Note: the PDK is modified. The flow below ran on ASAP7 with modified .lib files, in which the cells' delays, pin capacitances and power were randomly rescaled. The results are therefore not those of the original ASAP7. The other PDK files (.lef, .gds, wire RC) are unchanged.

`src/rtl/cpu_pkg.sv`:
```
// ---------------------------------------------------------------------------
// cpu_pkg
// Shared CPU-wide constants and types for the GPR file and its write-port
// scheduler.
//   REG_W      : GPR address width
//   DATA_W     : GPR data width
//   NUM_REGS   : number of architectural GPRs (r0 is hard-wired zero)
//   wbEntry_t  : one buffered long-unit result {waddr, wdata}
//   wbSrc_t    : which requester owns the regfile write port this cycle
// ---------------------------------------------------------------------------
package cpu_pkg;

   localparam int REG_W    = 5;
   localparam int DATA_W   = 32;
   localparam int NUM_REGS = 32;

   typedef logic [REG_W-1:0]  regAddr_t;
   typedef logic [DATA_W-1:0] regData_t;

   typedef struct packed {
      regAddr_t waddr;
      regData_t wdata;
   } wbEntry_t;

   localparam int WB_ENTRY_W = $bits(wbEntry_t);

   // SRC_NONE covers both "nobody writes" and "write to r0 swallowed".
   typedef enum logic [1:0] {
      SRC_NONE = 2'd0,
      SRC_PIPE = 2'd1,
      SRC_FIFO = 2'd2
   } wbSrc_t;

endpackage

```
`src/rtl/wb_fifo.sv`:
```
// ---------------------------------------------------------------------------
// wb_fifo
// Small synchronous FIFO holding long-unit results until they win the
// regfile write port. The head is presented combinationally so the
// scheduler can route it to the regfile in the grant cycle.
// Ports:
//   clk, rst   : clock, asynchronous active-high reset (empties the FIFO)
//   push       : write pushData this cycle (ignored when full)
//   pushData   : entry to append
//   pop        : drop the head this cycle (ignored when empty)
//   headData   : current head entry (valid when !empty)
//   full,empty : status, derived purely from registered pointers
// ---------------------------------------------------------------------------
module wb_fifo #(
   parameter int DEPTH = 2,
   parameter int WIDTH = 32
) (
   input  logic             clk,
   input  logic             rst,
   input  logic             push,
   input  logic [WIDTH-1:0] pushData,
   input  logic             pop,
   output logic [WIDTH-1:0] headData,
   output logic             full,
   output logic             empty
);

   localparam int AW = $clog2(DEPTH);

   // One extra pointer bit distinguishes full from empty when the
   // index bits coincide.
   logic [AW:0]      wrPtr;
   logic [AW:0]      rdPtr;
   logic [WIDTH-1:0] mem [DEPTH];
   logic             doPush;
   logic             doPop;

   assign empty = (wrPtr == rdPtr);
   assign full  = (wrPtr[AW] != rdPtr[AW]) && (wrPtr[AW-1:0] == rdPtr[AW-1:0]);

   assign doPush = push && !full;
   assign doPop  = pop && !empty;

   assign headData = mem[rdPtr[AW-1:0]];

   always_ff @(posedge clk or posedge rst) begin
      if (rst) begin
         wrPtr <= '0;
         rdPtr <= '0;
      end else begin
         if (doPush) begin
            wrPtr <= wrPtr + (AW+1)'(1);
         end
         if (doPop) begin
            rdPtr <= rdPtr + (AW+1)'(1);
         end
      end
   end

   // Storage needs no reset: only entries between the pointers are ever read.
   always_ff @(posedge clk) begin
      if (doPush && !rst) begin
         mem[wrPtr[AW-1:0]] <= pushData;
      end
   end

endmodule

```
`src/rtl/regfile_wb_sched.sv`:
```
// ---------------------------------------------------------------------------
// regfile_wb_sched
// Shares the single (negedge) GPR write port between the in-order pipeline
// writeback and buffered long-unit results, and keeps a scoreboard of
// registers still waiting on a long-unit result so issue can stall on
// RAW/WAW hazards.
// Parameters:
//   DEPTH      : long-unit result FIFO entries (power of two, >= 2)
//   STARVE_MAX : consecutive lost arbitrations before the FIFO head is forced
// Ports:
//   clk, rst                       : clock, async active-high reset
//   pipe_we/pipe_waddr/pipe_wdata  : pipeline writeback request
//   pipe_stall                     : writeback not taken; pipe holds request
//   lu_valid/lu_waddr/lu_wdata     : long-unit result
//   lu_ready                       : FIFO not full
//   iss_valid/iss_waddr            : long op issued; mark destination pending
//   chk_rs/chk_rt/chk_rd           : registers of the instruction in issue
//   chk_busy                       : any non-zero chk_* register is pending
//   rf_we/rf_waddr/rf_wdata        : regfile write port
// ---------------------------------------------------------------------------
module regfile_wb_sched
   import cpu_pkg::*;
#(
   parameter int DEPTH      = 2,
   parameter int STARVE_MAX = 4
) (
   input  logic              clk,
   input  logic              rst,
   input  logic              pipe_we,
   input  logic [REG_W-1:0]  pipe_waddr,
   input  logic [DATA_W-1:0] pipe_wdata,
   output logic              pipe_stall,
   input  logic              lu_valid,
   output logic              lu_ready,
   input  logic [REG_W-1:0]  lu_waddr,
   input  logic [DATA_W-1:0] lu_wdata,
   input  logic              iss_valid,
   input  logic [REG_W-1:0]  iss_waddr,
   input  logic [REG_W-1:0]  chk_rs,
   input  logic [REG_W-1:0]  chk_rt,
   input  logic [REG_W-1:0]  chk_rd,
   output logic              chk_busy,
   output logic              rf_we,
   output logic [REG_W-1:0]  rf_waddr,
   output logic [DATA_W-1:0] rf_wdata
);

   localparam int              SW         = $clog2(STARVE_MAX + 1);
   localparam logic [SW-1:0]   STARVE_LIM = SW'(STARVE_MAX);

   // ------------------------------------------------------------------
   // Long-unit result buffer
   // ------------------------------------------------------------------
   wbEntry_t pushEntry;
   wbEntry_t headEntry;
   logic     fifoFull;
   logic     fifoEmpty;
   logic     fifoPop;

   assign pushEntry.waddr = lu_waddr;
   assign pushEntry.wdata = lu_wdata;

   // Ready is a pure function of the registered full flag; a pop in the
   // same cycle does not make room until the next one.
   assign lu_ready = !fifoFull;

   wb_fifo #(
      .DEPTH (DEPTH),
      .WIDTH (WB_ENTRY_W)
   ) uFifo (
      .clk      (clk),
      .rst      (rst),
      .push     (lu_valid),
      .pushData (pushEntry),
      .pop      (fifoPop),
      .headData (headEntry),
      .full     (fifoFull),
      .empty    (fifoEmpty)
   );

   // ------------------------------------------------------------------
   // Write-port arbitration and starve counter
   // ------------------------------------------------------------------
   logic [SW-1:0] starveCnt;
   logic [SW-1:0] starveNext;
   wbSrc_t        grantSrc;
   logic          pipeWants;
   logic          headIsR0;
   logic          fifoForced;

   always_comb begin
      grantSrc   = SRC_NONE;
      fifoPop    = 1'b0;
      pipe_stall = 1'b0;
      starveNext = starveCnt;

      // A pipe write to r0 is a no-op that never competes for the port.
      pipeWants  = pipe_we && (pipe_waddr != '0);
      headIsR0   = !fifoEmpty && (headEntry.waddr == '0);
      fifoForced = fifoFull || (starveCnt == STARVE_LIM);

      if (fifoEmpty) begin
         if (pipeWants) begin
            grantSrc = SRC_PIPE;
         end
      end else if (headIsR0) begin
         // r0 results are discarded without consuming the port.
         fifoPop = 1'b1;
         if (pipeWants) begin
            grantSrc = SRC_PIPE;
         end
      end else if (!pipeWants) begin
         grantSrc = SRC_FIFO;
         fifoPop  = 1'b1;
      end else if (fifoForced) begin
         grantSrc   = SRC_FIFO;
         fifoPop    = 1'b1;
         pipe_stall = 1'b1;
      end else begin
         // Pipe wins over a waiting head. The counter cannot pass the
         // limit: at the limit the branch above forces the FIFO instead.
         grantSrc   = SRC_PIPE;
         starveNext = starveCnt + SW'(1);
      end

      if (fifoPop) begin
         starveNext = '0;
      end

      // Nothing reaches the regfile while reset is held.
      if (rst) begin
         grantSrc   = SRC_NONE;
         fifoPop    = 1'b0;
         pipe_stall = 1'b0;
      end
   end

   always_comb begin
      rf_we    = 1'b0;
      rf_waddr = '0;
      rf_wdata = '0;
      case (grantSrc)
         SRC_PIPE: begin
            rf_we    = 1'b1;
            rf_waddr = pipe_waddr;
            rf_wdata = pipe_wdata;
         end
         SRC_FIFO: begin
            rf_we    = 1'b1;
            rf_waddr = headEntry.waddr;
            rf_wdata = headEntry.wdata;
         end
         default: begin
            rf_we    = 1'b0;
         end
      endcase
   end

   always_ff @(posedge clk or posedge rst) begin
      if (rst) begin
         starveCnt <= '0;
      end else begin
         starveCnt <= starveNext;
      end
   end

   // ------------------------------------------------------------------
   // Pending-register scoreboard (r0 has no entry)
   // ------------------------------------------------------------------
   logic [NUM_REGS-1:1] pending;
   logic [NUM_REGS-1:1] pendingNext;
   logic [NUM_REGS-1:1] pendSet;
   logic [NUM_REGS-1:1] pendClr;
   logic [NUM_REGS-1:0] pendFull;

   genvar gi;
   generate
      for (gi = 1; gi < NUM_REGS; gi++) begin : gPend
         assign pendSet[gi] = iss_valid && (iss_waddr == REG_W'(gi));
         assign pendClr[gi] = fifoPop && (headEntry.waddr == REG_W'(gi));
         // Set dominates clear so a fresh issue is never lost.
         assign pendingNext[gi] = pendSet[gi] | (pending[gi] & ~pendClr[gi]);
      end
   endgenerate

   always_ff @(posedge clk or posedge rst) begin
      if (rst) begin
         pending <= '0;
      end else begin
         pending <= pendingNext;
      end
   end

   // Bit 0 reads as never pending, so r0 operands never stall issue.
   assign pendFull = {pending, 1'b0};
   assign chk_busy = pendFull[chk_rs] | pendFull[chk_rt] | pendFull[chk_rd];

   // Issuing to a register whose result is retiring in the same cycle
   // means issue ignored chk_busy on rd.
   logic setClrClash;
   assign setClrClash = iss_valid && (iss_waddr != '0) && fifoPop &&
                        (headEntry.waddr == iss_waddr);

   aSetClrClash: assert property (@(posedge clk) disable iff (rst) !setClrClash);

endmodule
```
`config.mk`:
```
export PLATFORM = asap7
export DESIGN_NAME = regfile_wb_sched
export DESIGN_NICKNAME = d
export VERILOG_FILES = /design/src/rtl/cpu_pkg.sv /design/src/rtl/wb_fifo.sv /design/src/rtl/regfile_wb_sched.sv
export SDC_FILE = /design/constraint.sdc
export NUM_CORES = 1
export LEC_CHECK = 0
export BUFFER_PORTS_ARGS = -buffer_cell BUFx2_ASAP7_75t_R
export CAP_MARGIN = 20
export CORE_ASPECT_RATIO = 1.25
export CORE_MARGIN = 0.5
export CORE_UTILIZATION = 60
export CORNER = TC
export CTS_BUF_LIST = BUFx8_ASAP7_75t_R
export DETAILED_ROUTE_END_ITERATION = 8
export PLACE_DENSITY = 0.87
export SLEW_MARGIN = 20
export SYNTH_ARGS = -nofsm -noshare
export SYNTH_HDL_FRONTEND = slang
export SYNTH_HIERARCHICAL = 1
export SYNTH_MINIMUM_KEEP_SIZE = 0
export SYNTH_SLANG_ARGS = --single-unit
export TC_NLDM_LIB_FILES = /design/modified/asap7sc7p5t_AO_RVT_TT_nldm_211120.lib /design/modified/asap7sc7p5t_INVBUF_RVT_TT_nldm_220122.lib /design/modified/asap7sc7p5t_OA_RVT_TT_nldm_211120.lib /design/modified/asap7sc7p5t_SIMPLE_RVT_TT_nldm_211120.lib /design/modified/asap7sc7p5t_SEQ_RVT_TT_nldm_220123.lib
export TNS_END_PERCENT = 20
```
`constraint.sdc`:
```
# times in ps, capacitances in fF
create_clock -name clk -period 790 [get_ports clk]
set_input_delay 158 -clock clk [delete_from_list [all_inputs] [get_ports clk]]
set_output_delay 158 -clock clk [all_outputs]
set_load 3 [all_outputs]
```
`asap7_excerpts/config.mk`:
```
# Some lines of asap7/config.mk
# The design's config.mk overrides what is set with ?=.
export DONT_USE_CELLS          = *x1p*_ASAP7* *xp*_ASAP7*
export DONT_USE_CELLS          += SDF* ICG*
export MIN_ROUTING_LAYER       ?= M2
export MIN_CLK_ROUTING_LAYER   ?= M4
export MAX_ROUTING_LAYER       ?= M7
```
`asap7_excerpts/tech.lef`:
```
# Some lines of asap7/lef/asap7_tech_1x_201209.lef
LAYER M2
  TYPE ROUTING ;
  DIRECTION HORIZONTAL ;
  WIDTH 0.018 ;
  PITCH 0.045 0.036 ;
END M2
LAYER M3
  TYPE ROUTING ;
  DIRECTION VERTICAL ;
  PITCH 0.036 ;
  WIDTH 0.018 ;
END M3
LAYER M4
  TYPE ROUTING ;
  DIRECTION HORIZONTAL ;
  PITCH 0.048 ;
  WIDTH 0.024 ;
END M4
LAYER M5
  TYPE ROUTING ;
  DIRECTION VERTICAL ;
  PITCH 0.048 ;
  WIDTH 0.024 ;
END M5
LAYER M6
  TYPE ROUTING ;
  DIRECTION HORIZONTAL ;
  PITCH 0.064 ;
  WIDTH 0.032 ;
END M6
LAYER M7
  TYPE ROUTING ;
  DIRECTION VERTICAL ;
  PITCH 0.064 ;
  WIDTH 0.032 ;
  TYPE ROUTING ;
  DIRECTION VERTICAL ;
END M7
# Some lines of asap7/lef/asap7sc7p5t_28_R_1x_220121a.lef
SITE asap7sc7p5t
  CLASS CORE ;
  SIZE 0.054 BY 0.270 ;
END asap7sc7p5t
```
`asap7_excerpts/setRC.tcl`:
```
# Some lines of asap7/setRC.tcl
# kohm/um and fF/um, for estimates until the routed wires are extracted.
set_layer_rc -layer M2 -resistance 4.62311E-02 -capacitance 1.84542E-01
set_layer_rc -layer M3 -resistance 3.63251E-02 -capacitance 1.53955E-01
set_layer_rc -layer M4 -resistance 2.03083E-02 -capacitance 1.89434E-01
set_layer_rc -layer M5 -resistance 1.93005E-02 -capacitance 1.71593E-01
set_layer_rc -layer M6 -resistance 1.18619E-02 -capacitance 1.76146E-01
set_layer_rc -layer M7 -resistance 1.25311E-02 -capacitance 1.47030E-01
set_wire_rc -signal -resistance 3.23151E-02 -capacitance 1.73323E-01
set_wire_rc -clock -resistance 5.13971E-02 -capacitance 1.44549E-01
```
`asap7_excerpts/modified/cells.lib`:
```
/* Modified .lib (not the original ASAP7 values) */
/* An excerpt, not the whole library; the values are the modified ones that the flow read. It holds,
   for a selection of cell families, the type with the most instances after synthesis of run 1. Some
   cells of the worst setup path after synthesis of run 1 are included. Delay tables are given for
   some arcs of that path, cut to the rows and columns near its slews and loads. Of an arc's
   conditions, only those that set its delay on the path are kept. The other tables are samples, cut
   to their first index points. Units and nominal conditions, the same in each file, are given once.
   Other cells, attributes and tables are omitted. */
/* /design/modified/asap7sc7p5t_AO_RVT_TT_nldm_211120.lib (modified) */
library (asap7sc7p5t_AO_RVT_TT_nldm_211120) {
  delay_model : table_lookup;
  capacitive_load_unit (1,ff);
  leakage_power_unit : "1pW";
  time_unit : "1ps";
  voltage_unit : "1V";
  input_threshold_pct_fall : 50;
  input_threshold_pct_rise : 50;
  nom_voltage : 0.7;
  output_threshold_pct_fall : 50;
  output_threshold_pct_rise : 50;
  slew_lower_threshold_pct_fall : 10;
  slew_lower_threshold_pct_rise : 10;
  slew_upper_threshold_pct_fall : 90;
  slew_upper_threshold_pct_rise : 90;
  lu_table_template (delay_template_7x7_x1) {
    variable_1 : input_net_transition;
    variable_2 : total_output_net_capacitance;
  }
  cell (AO21x1_ASAP7_75t_R) {
    area : 0.08748;
    leakage_power () {
      value : 117.693;
    }
    pin (Y) {
      direction : output;
      function : "(A1 * A2) + (B)";
    }
    pin (A1) {
      direction : input;
      capacitance : 0.717272;
    }
    pin (A2) {
      direction : input;
      capacitance : 0.735326;
    }
    pin (B) {
      direction : input;
      capacitance : 0.736251;
    }
  }
  cell (AO22x2_ASAP7_75t_R) {
    area : 0.1458;
    pin (Y) {
      direction : output;
      function : "(A1 * A2) + (B1 * B2)";
      timing () {
        related_pin : "A2";
        timing_sense : positive_unate;
        timing_type : combinational;
        when : "(A1 * !B1 * B2)";
        cell_fall (delay_template_7x7_x1) {
          index_1 ("5, 10, 20");
          index_2 ("1.44, 2.88, 5.76");
          values ( \
            "18.9384, 21.4949, 25.7191", \
            "19.9106, 22.471, 26.6949", \
            "21.7609, 24.3189, 28.542" \
          );
        }
      }
    }
    pin (A1) {
      direction : input;
      capacitance : 0.65815;
    }
    pin (A2) {
      direction : input;
      capacitance : 0.720695;
    }
    pin (B1) {
      direction : input;
      capacitance : 0.704481;
    }
    pin (B2) {
      direction : input;
      capacitance : 0.754509;
    }
  }
}
/* /design/modified/asap7sc7p5t_INVBUF_RVT_TT_nldm_220122.lib (modified) */
library (asap7sc7p5t_INVBUF_RVT_TT_nldm_211120) {
  lu_table_template (delay_template_7x7_x1) {
    variable_1 : input_net_transition;
    variable_2 : total_output_net_capacitance;
  }
  cell (BUFx12f_ASAP7_75t_R) {
    area : 0.26244;
    pin (Y) {
      direction : output;
      function : "A";
      timing () {
        related_pin : "A";
        timing_sense : positive_unate;
        timing_type : combinational;
        cell_fall (delay_template_7x7_x1) {
          index_1 ("5, 10, 20, 40");
          index_2 ("5.76, 11.52");
          values ( \
            "13.0025, 14.8909", \
            "14.4971, 16.3906", \
            "17.298, 19.1846", \
            "22.071, 24.0199" \
          );
        }
      }
    }
    pin (A) {
      direction : input;
      capacitance : 2.53031;
    }
  }
  cell (BUFx2_ASAP7_75t_R) {
    area : 0.0729;
    leakage_power () {
      value : 102.319;
    }
    pin (Y) {
      direction : output;
      function : "A";
    }
    pin (A) {
      direction : input;
      capacitance : 0.577021;
    }
  }
  cell (BUFx6f_ASAP7_75t_R) {
    area : 0.1458;
    pin (Y) {
      direction : output;
      function : "A";
      timing () {
        related_pin : "A";
        timing_sense : positive_unate;
        timing_type : combinational;
        cell_fall (delay_template_7x7_x1) {
          index_1 ("10, 20, 40, 80");
          index_2 ("5.76, 11.52");
          values ( \
            "15.949, 18.9629", \
            "18.7831, 21.7974", \
            "23.6818, 26.8008", \
            "30.4906, 33.7398" \
          );
        }
      }
    }
    pin (A) {
      direction : input;
      capacitance : 1.2991;
    }
  }
  cell (INVx1_ASAP7_75t_R) {
    area : 0.04374;
    leakage_power () {
      value : 36.8343;
    }
    pin (Y) {
      direction : output;
      function : "!A";
      timing () {
        related_pin : "A";
        timing_sense : negative_unate;
        timing_type : combinational;
        cell_fall (delay_template_7x7_x1) {
          index_1 ("5, 10");
          index_2 ("11.52, 23.04");
          values ( \
            "32.0912, 61.1356", \
            "33.3536, 62.4478" \
          );
        }
      }
    }
    pin (A) {
      direction : input;
      capacitance : 0.694319;
    }
  }
}
/* /design/modified/asap7sc7p5t_OA_RVT_TT_nldm_211120.lib (modified) */
library (asap7sc7p5t_OA_RVT_TT_nldm_211120) {
  lu_table_template (delay_template_7x7_x1) {
    variable_1 : input_net_transition;
    variable_2 : total_output_net_capacitance;
  }
  power_lut_template (power_template_7x7_x1) {
    variable_1 : input_transition_time;
    variable_2 : total_output_net_capacitance;
  }
  cell (OA211x2_ASAP7_75t_R) {
    area : 0.11664;
    pin (Y) {
      direction : output;
      function : "(A1 * B * C) + (A2 * B * C)";
      timing () {
        related_pin : "C";
        timing_sense : positive_unate;
        timing_type : combinational;
        when : "(A1 * A2 * B)";
        cell_fall (delay_template_7x7_x1) {
          index_1 ("40, 80, 160");
          index_2 ("2.88, 5.76");
          values ( \
            "43.6121, 48.8362", \
            "55.2627, 60.4961", \
            "73.7872, 79.5379" \
          );
        }
      }
    }
    pin (A1) {
      direction : input;
      capacitance : 0.488092;
    }
    pin (A2) {
      direction : input;
      capacitance : 0.516908;
    }
    pin (B) {
      direction : input;
      capacitance : 0.393812;
    }
    pin (C) {
      direction : input;
      capacitance : 0.404454;
    }
  }
  cell (OA21x2_ASAP7_75t_R) {
    area : 0.10206;
    leakage_power () {
      value : 138.701;
    }
    pin (Y) {
      direction : output;
      function : "(A1 * B) + (A2 * B)";
      internal_power () {
        related_pin : "B";
        when : "(!A1 * A2)";
        rise_power (power_template_7x7_x1) {
          index_1 ("5, 10, 20");
          index_2 ("1.44, 2.88");
          values ( \
            "0.257448, 0.269889", \
            "0.25196, 0.264026", \
            "0.245757, 0.251343" \
          );
        }
      }
    }
    pin (A1) {
      direction : input;
      capacitance : 0.554684;
    }
    pin (A2) {
      direction : input;
      capacitance : 0.584891;
    }
    pin (B) {
      direction : input;
      capacitance : 0.572654;
    }
  }
}
/* /design/modified/asap7sc7p5t_SIMPLE_RVT_TT_nldm_211120.lib (modified) */
library (asap7sc7p5t_SIMPLE_RVT_TT_nldm_211120) {
  lu_table_template (delay_template_7x7_x1) {
    variable_1 : input_net_transition;
    variable_2 : total_output_net_capacitance;
  }
  power_lut_template (power_template_7x7_x1) {
    variable_1 : input_transition_time;
    variable_2 : total_output_net_capacitance;
  }
  cell (AND2x2_ASAP7_75t_R) {
    area : 0.08748;
    leakage_power () {
      value : 167.76;
    }
    pin (Y) {
      direction : output;
      function : "(A * B)";
      timing () {
        related_pin : "A";
        timing_sense : positive_unate;
        timing_type : combinational;
        cell_rise (delay_template_7x7_x1) {
          index_1 ("5, 10");
          index_2 ("1.44, 2.88, 5.76");
          values ( \
            "10.5957, 12.5495, 15.9441", \
            "11.2561, 13.2041, 16.6118" \
          );
        }
      }
    }
    pin (A) {
      direction : input;
      capacitance : 0.45916;
    }
    pin (B) {
      direction : input;
      capacitance : 0.500006;
    }
  }
  cell (NAND2x1_ASAP7_75t_R) {
    area : 0.08748;
    leakage_power () {
      value : 68.4266;
    }
    pin (Y) {
      direction : output;
      function : "(!A) + (!B)";
      timing () {
        related_pin : "A";
        timing_sense : negative_unate;
        timing_type : combinational;
        cell_rise (delay_template_7x7_x1) {
          index_1 ("5, 10, 20");
          index_2 ("0.72, 1.44");
          values ( \
            "6.12249, 7.87137", \
            "7.13457, 8.94086", \
            "9.29291, 11.0652" \
          );
        }
      }
      internal_power () {
        related_pin : "B";
        rise_power (power_template_7x7_x1) {
          index_1 ("5, 10");
          index_2 ("0.72, 1.44, 2.88");
          values ( \
            "0.197773, 0.20564, 0.212012", \
            "0.189992, 0.196156, 0.203286" \
          );
        }
      }
    }
    pin (A) {
      direction : input;
      capacitance : 1.0991;
    }
    pin (B) {
      direction : input;
      capacitance : 1.09927;
    }
  }
  cell (NOR2x1_ASAP7_75t_R) {
    area : 0.08748;
    leakage_power () {
      value : 118.17;
    }
    pin (Y) {
      direction : output;
      function : "(!A * !B)";
      timing () {
        related_pin : "A";
        timing_sense : negative_unate;
        timing_type : combinational;
        cell_rise (delay_template_7x7_x1) {
          index_1 ("5, 10, 20");
          index_2 ("0.72, 1.44");
          values ( \
            "5.7926, 7.54369", \
            "6.73104, 8.49596", \
            "8.22103, 10.1849" \
          );
        }
      }
    }
    pin (A) {
      direction : input;
      capacitance : 1.14155;
    }
    pin (B) {
      direction : input;
      capacitance : 1.15959;
    }
  }
  cell (OR3x1_ASAP7_75t_R) {
    area : 0.08748;
    leakage_power () {
      value : 91.8714;
    }
    pin (Y) {
      direction : output;
      function : "(A) + (B) + (C)";
      timing () {
        related_pin : "A";
        timing_sense : positive_unate;
        timing_type : combinational;
        cell_rise (delay_template_7x7_x1) {
          index_1 ("5, 10, 20");
          index_2 ("0.72, 1.44");
          values ( \
            "7.84977, 9.65535", \
            "8.83844, 10.6406", \
            "10.5347, 12.3412" \
          );
        }
      }
    }
    pin (A) {
      direction : input;
      capacitance : 0.774877;
    }
    pin (B) {
      direction : input;
      capacitance : 0.724511;
    }
    pin (C) {
      direction : input;
      capacitance : 0.724886;
    }
  }
  cell (TIEHIx1_ASAP7_75t_R) {
    area : 0.04374;
    leakage_power () {
      value : 0.990821;
    }
    pin (H) {
      direction : output;
      function : "1";
    }
  }
  cell (XNOR2x2_ASAP7_75t_R) {
    area : 0.16038;
    leakage_power () {
      value : 165.576;
    }
    pin (Y) {
      direction : output;
      function : "(A * B) + (!A * !B)";
      timing () {
        related_pin : "A";
        timing_sense : positive_unate;
        timing_type : combinational;
        when : "B";
        cell_rise (delay_template_7x7_x1) {
          index_1 ("5, 10, 20");
          index_2 ("1.44, 2.88, 5.76");
          values ( \
            "12.7361, 14.8855, 18.5768", \
            "13.4077, 15.5568, 19.2487", \
            "14.7152, 16.8572, 20.5354" \
          );
        }
      }
    }
    pin (A) {
      direction : input;
      capacitance : 1.16719;
    }
    pin (B) {
      direction : input;
      capacitance : 1.12842;
    }
  }
}
/* /design/modified/asap7sc7p5t_SEQ_RVT_TT_nldm_220123.lib (modified) */
library (asap7sc7p5t_SEQ_RVT_TT_nldm_220123) {
  lu_table_template (delay_template_7x7) {
    variable_1 : input_net_transition;
    variable_2 : total_output_net_capacitance;
  }
  power_lut_template (passive_power_template_7x1) {
    variable_1 : input_transition_time;
  }
  cell (DFFHQNx1_ASAP7_75t_R) {
    area : 0.2916;
    leakage_power () {
      value : 163.113;
    }
    pin (QN) {
      direction : output;
      function : "IQN";
      timing () {
        related_pin : "CLK";
        timing_sense : non_unate;
        timing_type : rising_edge;
        cell_rise (delay_template_7x7) {
          index_1 ("5, 10");
          index_2 ("0.72, 1.44, 2.88");
          values ( \
            "24.8494, 27.432, 31.6383", \
            "25.764, 28.3495, 32.5567" \
          );
        }
      }
    }
    pin (CLK) {
      direction : input;
      capacitance : 0.403526;
      internal_power () {
        when : "(!D * !QN)";
        fall_power (passive_power_template_7x1) {
          index_1 ("5, 10");
          values ( \
            "1.14194, 1.13511" \
          );
        }
      }
    }
    pin (D) {
      direction : input;
      capacitance : 0.474999;
    }
    ff (IQN,IQNN) {
      clocked_on : "CLK";
      next_state : "!D";
    }
  }
}
```
The following results are with the modified .lib, not the original.
Word-level counts from Yosys, hierarchy flattened:

Memory sizes are Yosys's and may differ from the RTL's.
Cells that the tools add are included.

* memory bits (writable): 74
* output and inout port bits: 41
* flip-flop bits (word level): 38
* bits in latches: 0
* memories kept: 1
* ROM bits: 0

* eq/ne operators: 71
* bitwise logic cells: 95
* reduce and logical (&&, ||, !) cells: 77
* multipliers: 0
* multiplexer cells: 31
* magnitude comparators: 3
* add/subtract/negate cells: 3
* shift-type cells: 0
* div/mod/pow operators: 0

Memories
* uFifo.mem: depth 2, width 37, rd ports 1, clocked after memory_dff 0, wr ports 1, line wb_fifo.sv:34 `logic [WIDTH-1:0] mem [DEPTH];`

Operator list (count)
* $eq A5 B5 Y1 const B: 32
* $eq A5 B4 Y1 const B: 16
* $logic_and A1 B1 Y1: 68
* $pmux W32 S2: 1
* $eq A5 B3 Y1 const B: 8
* $or A1 B1 Y1: 33
* $and A1 B1 Y1: 31
* $not A1 Y1: 31
* $eq A5 B2 Y1 const B: 4
* $lt A5 B6 Y1 const B: 3
* $mux W1: 16
* $bmux W1 S5: 3
* $mux W3: 5
* $eq A5 B1 Y1 const B: 2
* $mux W2: 5
* $pmux W5 S2: 1
* $logic_not A5 Y1: 1
* $reduce_bool A5 Y1: 1
* $add A2 B1 Y2 const B: 2
* $ne A2 B1 Y1 const B: 2
* $reduce_and A4 Y1: 1
* $add A3 B1 Y3 const B: 1
* $eq A3 B3 Y1 const B: 1
* $logic_not A1 Y1: 3
* 9 further kinds: 9

Depth between registers and ports, before layout:

Gate-level depths: netlist of run 1.

* depth in word-level cells: 12
* gate-level depth with buffers: 13
* mapped depth without buffers: 10

By module:

Netlist of run 1, hierarchy kept.

By module, submodules not included
* wb_fifo: area an instance 52.021 µm², cells an instance 399, sequential area each 23.095 µm², times used 1
* regfile_wb_sched: area an instance 48.551 µm², cells an instance 405, sequential area each 12.889 µm², times used 1

Least setup slack after synthesis of run 1:

OpenSTA, ideal clock, no wires.

* path type: input to output
* start point: in rst
* end point: out rf_waddr[0]
* stages on the path: 5
* required time: 632.0 ps
* setup slack: 289.2 ps
* arrival time: 342.8 ps
* cells stage by stage: INVx1 > OA211x2 > BUFx6f > BUFx12f > AO22x2

* cells in the longest elaborated chain, start to end: 3

Ends and longest elaborated chain
* from (decl): line regfile_wb_sched.sv:28 `input logic rst,`
* $mux W2 *: line regfile_wb_sched.sv:131 `if (rst) begin`
* $eq A2 B2 Y1 or $eq A2 B1 Y1 (tied branches): line regfile_wb_sched.sv:142 `case (grantSrc)`
* $pmux W5 S2 *: line regfile_wb_sched.sv:142
* to (decl): line regfile_wb_sched.sv:44 `output logic [REG_W-1:0] rf_waddr,`

Every way passes the cells marked *; elsewhere a longest branch is shown, timed or not.

Cells and area after synthesis of run 1, for the excerpt's cell types:

Instances and area
* INVx1: count 101, total area 4.418 µm²
* OA21x2: count 97, total area 9.900 µm²
* NAND2x1: count 96, total area 8.398 µm²
* DFFHQNx1: count 74, total area 21.578 µm²
* OR3x1: count 57, total area 4.986 µm²
* OA211x2: count 48, total area 5.599 µm²
* NOR2x1: count 46, total area 4.024 µm²
* AO21x1: count 42, total area 3.674 µm²
* AO22x2: count 30, total area 4.374 µm²
* BUFx2: count 26, total area 1.895 µm²
* AND2x2: count 14, total area 1.225 µm²
* BUFx6f: count 10, total area 1.458 µm²
* BUFx12f: count 7, total area 1.837 µm²
* XNOR2x2: count 3, total area 0.481 µm²
* TIEHIx1: count 2, total area 0.087 µm²
* types not in the excerpt (19): count 151, total area 26.638 µm²
* all cells: count 804, total area 100.573 µm²

Slew, load and delay along the worst setup path after synthesis of run 1:

OpenSTA, ideal clock, no wires.

* path type: input to output
* arrival at the input port: 158.0 ps

Arcs
* INVx1: timing arc A to Y, edge in and out rise to fall, input slew 0.0 ps, fanout 37, load capacitance 22.83 fF, cell delay 59.3 ps
* OA211x2: timing arc C to Y, edge in and out fall to fall, input slew 119.7 ps, fanout 5, load capacitance 3.41 fF, cell delay 65.5 ps
* BUFx6f: timing arc A to Y, edge in and out fall to fall, input slew 20.3 ps, fanout 10, load capacitance 11.28 fF, cell delay 21.8 ps
* BUFx12f: timing arc A to Y, edge in and out fall to fall, input slew 14.1 ps, fanout 10, load capacitance 7.21 fF, cell delay 16.1 ps
* AO22x2: timing arc A2 to Y, edge in and out fall to fall, input slew 7.6 ps, fanout 1, load capacitance 3.00 fF, cell delay 22.2 ps

* arrival time: 342.8 ps
* required time: 632.0 ps
* setup slack: 289.2 ps

The following results are with the modified .lib, not the original.
==> impl_metrics.ini, run 1 <==
[logic_synthesis]
syn_avg_cell_area_um2 = 0.125
synth.yosys.seq_area_share = 0.358
yosysWarnings = 33
synth_area_um2 = 101
ys_seq_elements = 112
netlist-cell-type-count = 34
netlist_instances = 804

[timing]
final_hold_viol_count = 0
rsz0062_at_grt = false
worst_pin_slew_ps = 170
layout_min_cycle_time_ps = 550
fin_skew_ps = 3.67
finalMaxSlewViolations = 0
setup_viol = 0
finalCritPeriodShare = 0.696
hold_slack_ps = 40.8
max_freq_mhz = 1820
slew_headroom = 0.468
setup-tns-final_ps = 0

[placement]
port-buffer-count = 139
gp_congestion = 0.575
hpwl_mm = 1.53

[global_route]
busiest_layer = M3
grt_usage = 0.125
grt.overflow.total = 0
grt_use_m2 = 0.261
grt_use_m4 = 0.0392
grt_max_degree = 53
grtUsagem3 = 0.276
grt_pass1_vias = 7201
grt_pass1_wl_mm = 3.25

[drt]
drtIter0Drc = 171
via_count = 7586
avgRoutedWirePerCell_um = 1.89
ant_nets = 0
wl_mm = 2.00
dr.pass1.iters = 4
drc_errors = 0
vias_per_cell = 7.18

[clock_tree]
clock_sinks = 112
clock-root-buffer = BUFx8
cts_made_buffers = 9
cts.path.max_buffers = 2
cts_tree = built
post_cts_resized = 0
clock_latency_ps = 44
cts_max_level = 3
postCtsSetupBuffers = 0
cts_hold_buf = 0
path_clk_slew_ps = 15

[power_and_ir_drop]
power_mw = 1.58
power_frac_seq = 0.440
p_int_mw = 1.14
leakagePower_nw = 68.7
switchingPower_mw = 0.442
power_frac_comb = 0.480
clkPwrFrac = 0.080
peakVddDrop_uv = 3640
switching_share = 0.280
powerDensity_nw_per_um2 = 14000

[finish]
nets = 1044
final_cell_mix = 139 x BUFx2, 101 x INVx1, 97 x OA21x2, 96 x NAND2x1, 74 x DFFHQNx1
layout-drive-gt1-share = 0.420
num_antenna_cells = 0
syn_to_final_growth_pct = 11.9
final_common_cell = BUFx2

[critical_path]
max_stage_delay_ps = 68
required_ps = 632
path_cells = BUFx6f > BUFx12f > OA21x2 > OR4x1 > OA21x2 > OA211x2 > AO22x2 > BUFx2
arrival_ps = 392
crit_fanout = 41
critPathLaunchType = flip-flop
path_buf_inv = 3
ff2ff_path_depth = 9
criticalPathCategory = flip-flop to primary output
cp_num_cells = 8
critPathMostFrequentCell = OA21x2
crit_family = compound AO/OA/AOI/OAI gates
end_kind = primary output
crit_slowest_cell = OA211x2

[floorplanning]
die_w_um = 12.6
core-area_um2 = 165
die_h_um = 15.5
start_util = 0.611
pin_count = 140
die_area_um2 = 195
num_rows = 53

[worst_hold_path]
holdPathStages = 2
min_path_type = flip-flop to flip-flop

[outcome]
outcome = finished, final reports clean

[flow_run]
cap_violations = 0
-- power by group through the flow --
stage	clock (mW)	combinational (mW)	sequential, mW
6_report	0.126	0.759	0.694
5_1_grt	0.131	0.784	0.699
3_5_place_dp	0	0.754	0.706
4_1_cts	0.126	0.757	0.695
2_1_floorplan	0	0.718	0.695
3_3_place_gp	0	0.732	0.713
-- stage by stage --
step                cell area (µm²)  std cells   util  worst slack [ps]
global route                    113       1056  0.684               230
finish                          113       1056  0.684               240
CTS                             113       1056  0.684               248
global placement                110       1038  0.667               255
detailed placement              110       1040  0.670               256
floorplan                       102        840      -               289
-- cell usage after synthesis --
master       instances  share of area
AO32x1               5         0.0058
AO22x1               7         0.0091
XOR2x2               1         0.0016
DFFHQNx1            74           0.21
XNOR2x2              3         0.0048
OA21x2              97          0.098
OR3x1               57          0.050
NOR2x1              46          0.040
BUFx2               26          0.019
AO21x1              42          0.037
AOI21x1              1         0.0012
AO21x2              30          0.030
TIEHIx1              2        0.00087
AND3x1               4         0.0035
OA211x2             48          0.056
NAND2x1             96          0.084
BUFx4f               1         0.0012
BUFx6f              10          0.014
OR4x1                9         0.0091
INVx1              101          0.044
OR2x2                9         0.0078
OA33x2               4         0.0058
AND2x2              14          0.012
AND5x1               1         0.0012
AND4x1               6         0.0061
OR5x1                1         0.0012
INVx2                1        0.00058
BUFx12f              7          0.018
BUFx3                8         0.0070
OAI21x1             22          0.026
AO22x2              30          0.043
AOI211x1             1         0.0017
DFFASRHQNx1         38           0.14
AO221x1              2         0.0029
-- worst paths after layout --
path,endpoint,start,slack [ps]
worst max-delay path,rf_wdata[10],uFifo/rdPtr[0],240
worst min-delay path,pending[20],pending[20],41
worst max register to register,pending[22],uFifo/rdPtr[0],444
worst min register to register,pending[20],pending[20],41
max in group asynchronous,pending[24],rst,604
min in group asynchronous,uFifo/wrPtr[1],rst,136
-- cell type report --
type | count | area, µm²
Tap cell | 106 | 3.09
Timing Repair Buffer | 146 | 11.0
Clock inverter | 7 | 0.773
Inverter | 102 | 4.48
Tie cell | 38 | 1.66
Fill cell | 852 | 52.0
Sequential cell | 112 | 36.0
Multi-Input combinational cell | 536 | 54.0
Clock buffer | 9 | 1.57
-- tightest hold or removal path, delay by kind of cell, from the launching register on --
kind           cells  cell delay (ps)
flip-flops         1               31
AO/OA/AOI/OAI      2               17
-- per-layer routing --
layer | up-vias | wire [µm]
M7 | - | 0
M6 | 2 | 0
M5 | 2 | 68
M4 | 86 | 208
M3 | 483 | 1040
M2 | 4012 | 675
M1 | 3001 | -
-- sequential cells by signal (all words and copies together), names as in the netlist --
signal,flops
pending,31
uFifo/wrPtr,2
uFifo/mem,74
uFifo/rdPtr,2
starveCnt,3
-- cells by family after synthesis --
family                 share of synthesized area
flip-flops                                 0.358
buffers and inverters                      0.104
AO/OA/AOI/OAI                              0.317
XOR/XNOR                                 0.00638
other                                   0.000870
AND/OR/NAND/NOR                            0.214
Note: power is estimated with default switching activity, not from simulation.
==> run 2, diff against run 1 <==
--- a/config.mk
+++ b/config.mk
@@ -5,6 +5,7 @@
 export SDC_FILE = /design/constraint.sdc
 export NUM_CORES = 1
 export LEC_CHECK = 0
+export ABC_AREA = 1
 export BUFFER_PORTS_ARGS = -buffer_cell BUFx2_ASAP7_75t_R
 export CAP_MARGIN = 20
 export CORE_ASPECT_RATIO = 1.25
@@ -13,7 +14,7 @@
 export CORNER = TC
 export CTS_BUF_LIST = BUFx8_ASAP7_75t_R
 export DETAILED_ROUTE_END_ITERATION = 8
-export PLACE_DENSITY = 0.87
+export PLACE_DENSITY = 0.85
 export SLEW_MARGIN = 20
 export SYNTH_ARGS = -nofsm -noshare
 export SYNTH_HDL_FRONTEND = slang
==> constraint.sdc (replaced) <==
# times in ps, capacitances in fF
create_clock -name clk -period 547 [get_ports clk]
set_input_delay 109.4 -clock clk [delete_from_list [all_inputs] [get_ports clk]]
set_output_delay 109.4 -clock clk [all_outputs]
set_load 3 [all_outputs]
The following results are with the modified .lib, not the original.
==> run 2 against run 1 <==
Synthesized cell count up 26%. Clock-buffer cell count is the same. Utilization decreased by 2.1 points. Sequential power rose by 40%. Register-to-register slack got worse by 180 ps. Final cell count up 19%. Global-route usage down 0.23 points. Critical endpoint is now rf_waddr[3]. Largest cell class unchanged. Largest power group unchanged.
==> impl_metrics.ini, run 2 <==
[timing]
fin_skew_ps = 3.96
rsz0062_at_grt = false
max_freq_mhz = 2240
finalCritPeriodShare = 0.817
slew_headroom = 0.368
setup_viol = 0
hold_slack_ps = 34.6
setup-tns-final_ps = 0
finalMaxSlewViolations = 0
final_hold_viol_count = 0
layout_min_cycle_time_ps = 447
worst_pin_slew_ps = 202

[power_and_ir_drop]
peakVddDrop_uv = 5040
powerDensity_nw_per_um2 = 16300
leakagePower_nw = 82.1

[floorplanning]
die_area_um2 = 237
core-area_um2 = 204
die_w_um = 13.9
pin_count = 140
start_util = 0.609
die_h_um = 17.1
num_rows = 59

[logic_synthesis]
synth_commonest_cells = 195 x NAND2x1, 116 x OAI21x1, 109 x INVx1
synth.yosys.seq_area_share = 0.290
synth_area_leader_cell = DFFHQNx1
syn_avg_cell_area_um2 = 0.122
netlist-cell-type-count = 37
ys_seq_elements = 112
synth_flop_cell = DFFHQNx1
yosysWarnings = 33
yosys.cell_count.top_type = NAND2x1
netlist_instances = 1015
synth_area_leaders = DFFHQNx1 17%, NAND2x1 14%, DFFASRHQNx1 12%, OAI21x1 11%, NAND3x1 8.1%
synth_top_area_share = 0.174
async_flop_share = 0.339
synth_area_um2 = 124

[drt]
via_count = 8940
wl_mm = 2.36
drc_errors = 0
ant_nets = 0
avgRoutedWirePerCell_um = 1.88
dr.pass1.iters = 4
vias_per_cell = 7.11
drtIter0Drc = 252

[clock_tree]
cts_max_level = 3
postCtsSetupBuffers = 0
cts_made_buffers = 9
clock-root-buffer = BUFx8
path_clk_slew_ps = 19
cts_tree = built
post_cts_resized = 0
cts_hold_buf = 0
clock_sinks = 112
clock_latency_ps = 45
cts.path.max_buffers = 2

[critical_path]
criticalPathCategory = flip-flop to primary output
critPathLaunchType = flip-flop
end_kind = primary output
arrival_ps = 337
crit_fanout = 36
regToRegStartpoint = uFifo/rdPtr[0]
required_ps = 438
crit_start = uFifo/rdPtr[0]

[finish]
final_cell_mix = 195 x NAND2x1, 139 x BUFx2, 116 x OAI21x1, 109 x INVx1
multi_input_area_um2 = 75.1
layout-drive-gt1-share = 0.198
nFillCells = 1066
largest_reg_flops = 74
final_common_cell = NAND2x1
num_antenna_cells = 0
post-route-util = 0.662
syn_to_final_growth_pct = 8.72
nets = 1233
regArea_um2 = 36.0

[global_route]
grt_usage = 0.123
grt.overflow.total = 0
grt_max_degree = 55
grt_pass1_vias = 8474
grt_pass1_wl_mm = 3.83

[placement]
gp_congestion = 0.583
hpwl_mm = 1.75
port-buffer-count = 139

[worst_hold_path]
min_path_type = flip-flop to flip-flop
hold_start = uFifo/mem[0][16]

[outcome]
outcome = finished, final reports clean

[flow_run]
cap_violations = 0
## run 2: changes by cell type after synthesis, sizes merged, moves of 12 or more
cell   change
OA211     -48
AND3      +67
OR3       -52
AOI21     +13
AO22      -37
OAI21     +94
BUF       +24
NAND3     +64
AND4      +12
NOR2      +20
NAND2    +133
OA21      -97
OR5       +30
## run 2: final cells by class
type                       instances  area share
tap                              118      0.0255
clock inverter                     7     0.00615
clock buffer                       9      0.0117
sequential                       112       0.266
tie                               38      0.0123
timing repair buffer             148      0.0841
multi-input combinational        712       0.556
inverter                         113      0.0374
## run 2: cells by family after synthesis
kind of cell / share of synthesized area
simple gates: 0.418
compound gates: 0.178
buf+inv: 0.105
flops: 0.290
xor+xnor: 0.00916
other cells: 0.000704
## run 2: final timing paths
kind	slack, ps	depth (start not counted)	endpoint
worst max-delay path	100	9	rf_waddr[3]
worst min register to register	35	3	uFifo/mem[0][16]
worst min-delay path	35	3	uFifo/mem[0][16]
max in group asynchronous	399	3	pending[28]
worst max register to register	260	9	pending[29]
min in group asynchronous	85	2	uFifo/wrPtr[0]
## run 2: report_power, final
group | total (mW) | internal (mW) | switching [mW]
clock | 0.187 | 0.106 | 0.0819
sequential | 0.969 | 0.863 | 0.105
combinational | 1.04 | 0.461 | 0.581
total | 2.20 | 1.43 | 0.769
## run 2: critical path: stages (launching register included)
cell and delay, ps:
DFFASRHQNx1 39, BUFx3 35, XNOR2x1 21, INVx1 14, NOR2x1 9, INVx1 53
AND3x2 47, AND3x1 21, AO21x1 11, BUFx2 18
## run 2: metrics by stage
stage	area (µm²)	total power, mW	std cells	setup slack (ps)
4_1_cts	135	2.20	1257	106
3_3_place_gp	132	2.00	1239	141
3_5_place_dp	133	2.03	1241	140
2_1_floorplan	126	1.95	1051	199
6_report	135	2.20	1257	100
5_1_grt	135	2.25	1257	88.6
## run 2: metal layers
layer,routed length (µm),global-route usage,vias to the layer above
M1,-,-,3538
M2,789,0.258,4765
M3,1310,0.285,552
M4,211,0.0260,85
M5,50,0.0234,0
M6,0,0,0
M7,0,0,-
==> run 3, diff against run 2 <==
==> constraint.sdc (replaced) <==
# times in ps, capacitances in fF
create_clock -name clk -period 444 [get_ports clk]
set_input_delay 88.8 -clock clk [delete_from_list [all_inputs] [get_ports clk]]
set_output_delay 88.8 -clock clk [all_outputs]
set_load 3 [all_outputs]
The following results are with the modified .lib, not the original.
==> run 3 against run 2 <==
Sequential power grew 24%. Register-to-register slack lost 96 ps. Critical path depth is the same. Total power grew 23%. Setup slack lost 62 ps. First-iteration DRC count grew 15%. Sequential share of layout area is essentially flat. Clock power grew 23%. Final cell count grew 0.24%. Largest power group unchanged.
==> impl_metrics.ini, run 3 (synthesis gave the netlist of run 2 again) <==
[outcome]
outcome = finished, final reports clean

[clock_tree]
cts.path.max_buffers = 2
clock_latency_ps = 46
cts_max_level = 3
cts_tree = built
postCtsSetupBuffers = 0
clock_sinks = 112
post_cts_resized = 0
path_clk_slew_ps = 18
cts_hold_buf = 0
clock-root-buffer = BUFx8
cts_made_buffers = 9

[critical_path]
criticalPathCategory = flip-flop to primary output
critPathLaunchType = flip-flop
crit_slowest_cell = DFFASRHQNx1
regToRegStartpoint = uFifo/rdPtr[0]
ff2ff_path_depth = 11
arrival_ps = 317
max_stage_delay_ps = 73
end_kind = primary output
path_cells = NOR2x1 > AO21x1 > INVx1 > AND3x2 > INVx2 > AND3x2 > AND3x4 > AO21x1 > BUFx2
path_buf_inv = 3
crit_family = simple AND/OR/NAND/NOR gates
crit_fanout = 36
reg2reg_to = uFifo/rdPtr[1]
required_ps = 355
reg2reg_slack_ps = 164

[drt]
dr.pass1.iters = 4
ant_nets = 0
vias_per_cell = 7.17
via_count = 9038
wl_mm = 2.36
drc_errors = 0
avgRoutedWirePerCell_um = 1.88
drtIter0Drc = 290

[finish]
nFillCells = 1098
num_antenna_cells = 0
syn_to_final_growth_pct = 8.70
layout-drive-gt1-share = 0.200
final_cell_area_um2 = 135
nets = 1236
final_common_cell = NAND2x1
layout.cells.non_filler = 1260
final_cell_mix = 195 x NAND2x1, 139 x BUFx2, 116 x OAI21x1, 110 x INVx1
largest_reg_flops = 74

[global_route]
grt_usage = 0.122
grt_pass1_vias = 8295
grt_pass1_wl_mm = 3.79
grt.overflow.total = 0
grt_max_degree = 53

[timing]
setup-tns-final_ps = 0
finalCritPeriodShare = 0.914
worst_pin_slew_ps = 167
max_freq_mhz = 2460
fin_skew_ps = 4.78
setup_viol = 0
layout_setup_ws_ps = 38.0
slew_headroom = 0.478
rsz0062_at_grt = false
layout_min_cycle_time_ps = 406
finalMaxSlewViolations = 0
final_hold_viol_count = 0

[power_and_ir_drop]
power_frac_comb = 0.470
leakagePower_nw = 81.8
power_mw = 2.70
switching_share = 0.350
clkPwrFrac = 0.085
powerDensity_nw_per_um2 = 20000
switchingPower_mw = 0.947
p_int_mw = 1.76
power_frac_seq = 0.445
peakVddDrop_uv = 6140

[floorplanning]
num_rows = 59
start_util = 0.609
core-area_um2 = 204
die_w_um = 13.9
die_area_um2 = 237
die_h_um = 17.1
pin_count = 140

[placement]
gp_congestion = 0.603
dp_cells = 1244
hpwl_mm = 1.76
port-buffer-count = 139
dpl_cell_area_um2 = 133
dp_slack_ps = 84.1

[worst_hold_path]
min_path_type = flip-flop to flip-flop
hold_start = uFifo/mem[0][9]
hold_end = uFifo/mem[0][9]
holdPathStages = 3

[flow_run]
cap_violations = 0
run 3: cell count changes in the layout (fill, tap and decap cells not counted), sizes merged:
| cell | before | now |
|---|---|---|
| BUF | 157 | 160 |
run 3: final cells by class:
class	count	area, µm²	share of cell area
multi-input cells	712	75.1	0.557
flip-flops and latches	112	36.0	0.267
repair buffers	151	11.4	0.0841
inverters	113	5.04	0.0374
well taps	118	3.44	0.0255
tie cells	38	1.66	0.0123
clock buffers	9	1.57	0.0117
clock inverters	7	0.802	0.00594
run 3: layer usage:
layer  track usage  up-vias  wire length [µm]
M4          0.0269       83               226
M2           0.261     4807               812
M5          0.0227        0                49
M7               0        -                 0
M6               0        0                 0
M3           0.278      604              1280
M1               -     3544                 -
run 3: worst max path at each step:
stage	start	endpoint	slack (ps)	depth (start not counted)
final	uFifo/rdPtr[0]	rf_waddr[4]	38	9
after global placement	uFifo/rdPtr[0]	rf_waddr[4]	91	9
after CTS	uFifo/rdPtr[0]	rf_waddr[4]	35	9
after global routing	uFifo/rdPtr[0]	rf_waddr[4]	28	9
after floorplan	uFifo/rdPtr[0]	rf_waddr[4]	117	12
after detailed placement	uFifo/rdPtr[0]	rf_waddr[4]	84	9
run 3: power groups by stage:
stage          Combinational, mW  Clock, mW  Sequential [mW]
2_1_floorplan               1.21          0             1.20
3_3_place_gp                1.25          0             1.22
3_5_place_dp                1.26          0             1.22
4_1_cts                     1.27      0.230             1.20
5_1_grt                     1.32      0.238             1.21
6_report                    1.27      0.230             1.20
run 3: stage by stage:
stage | hold slack, ps | util
after global placement | 34.1 | 0.651
final | 34.3 | 0.662
after floorplan | 33.6 | -
after global routing | 35.3 | 0.662
after CTS | 34.6 | 0.662
after detailed placement | 34.5 | 0.651
run 3: worst register-to-register path: stages (launching register included):
cell	delay, ps
DFFASRHQNx1	73
XNOR2x1	28
NAND2x2	14
INVx1	9
INVx1	8
AND2x2	15
NAND2x2	32
OR2x2	37
AND3x1	20
OAI21x1	12
NOR2x1	9
XNOR2x2	20
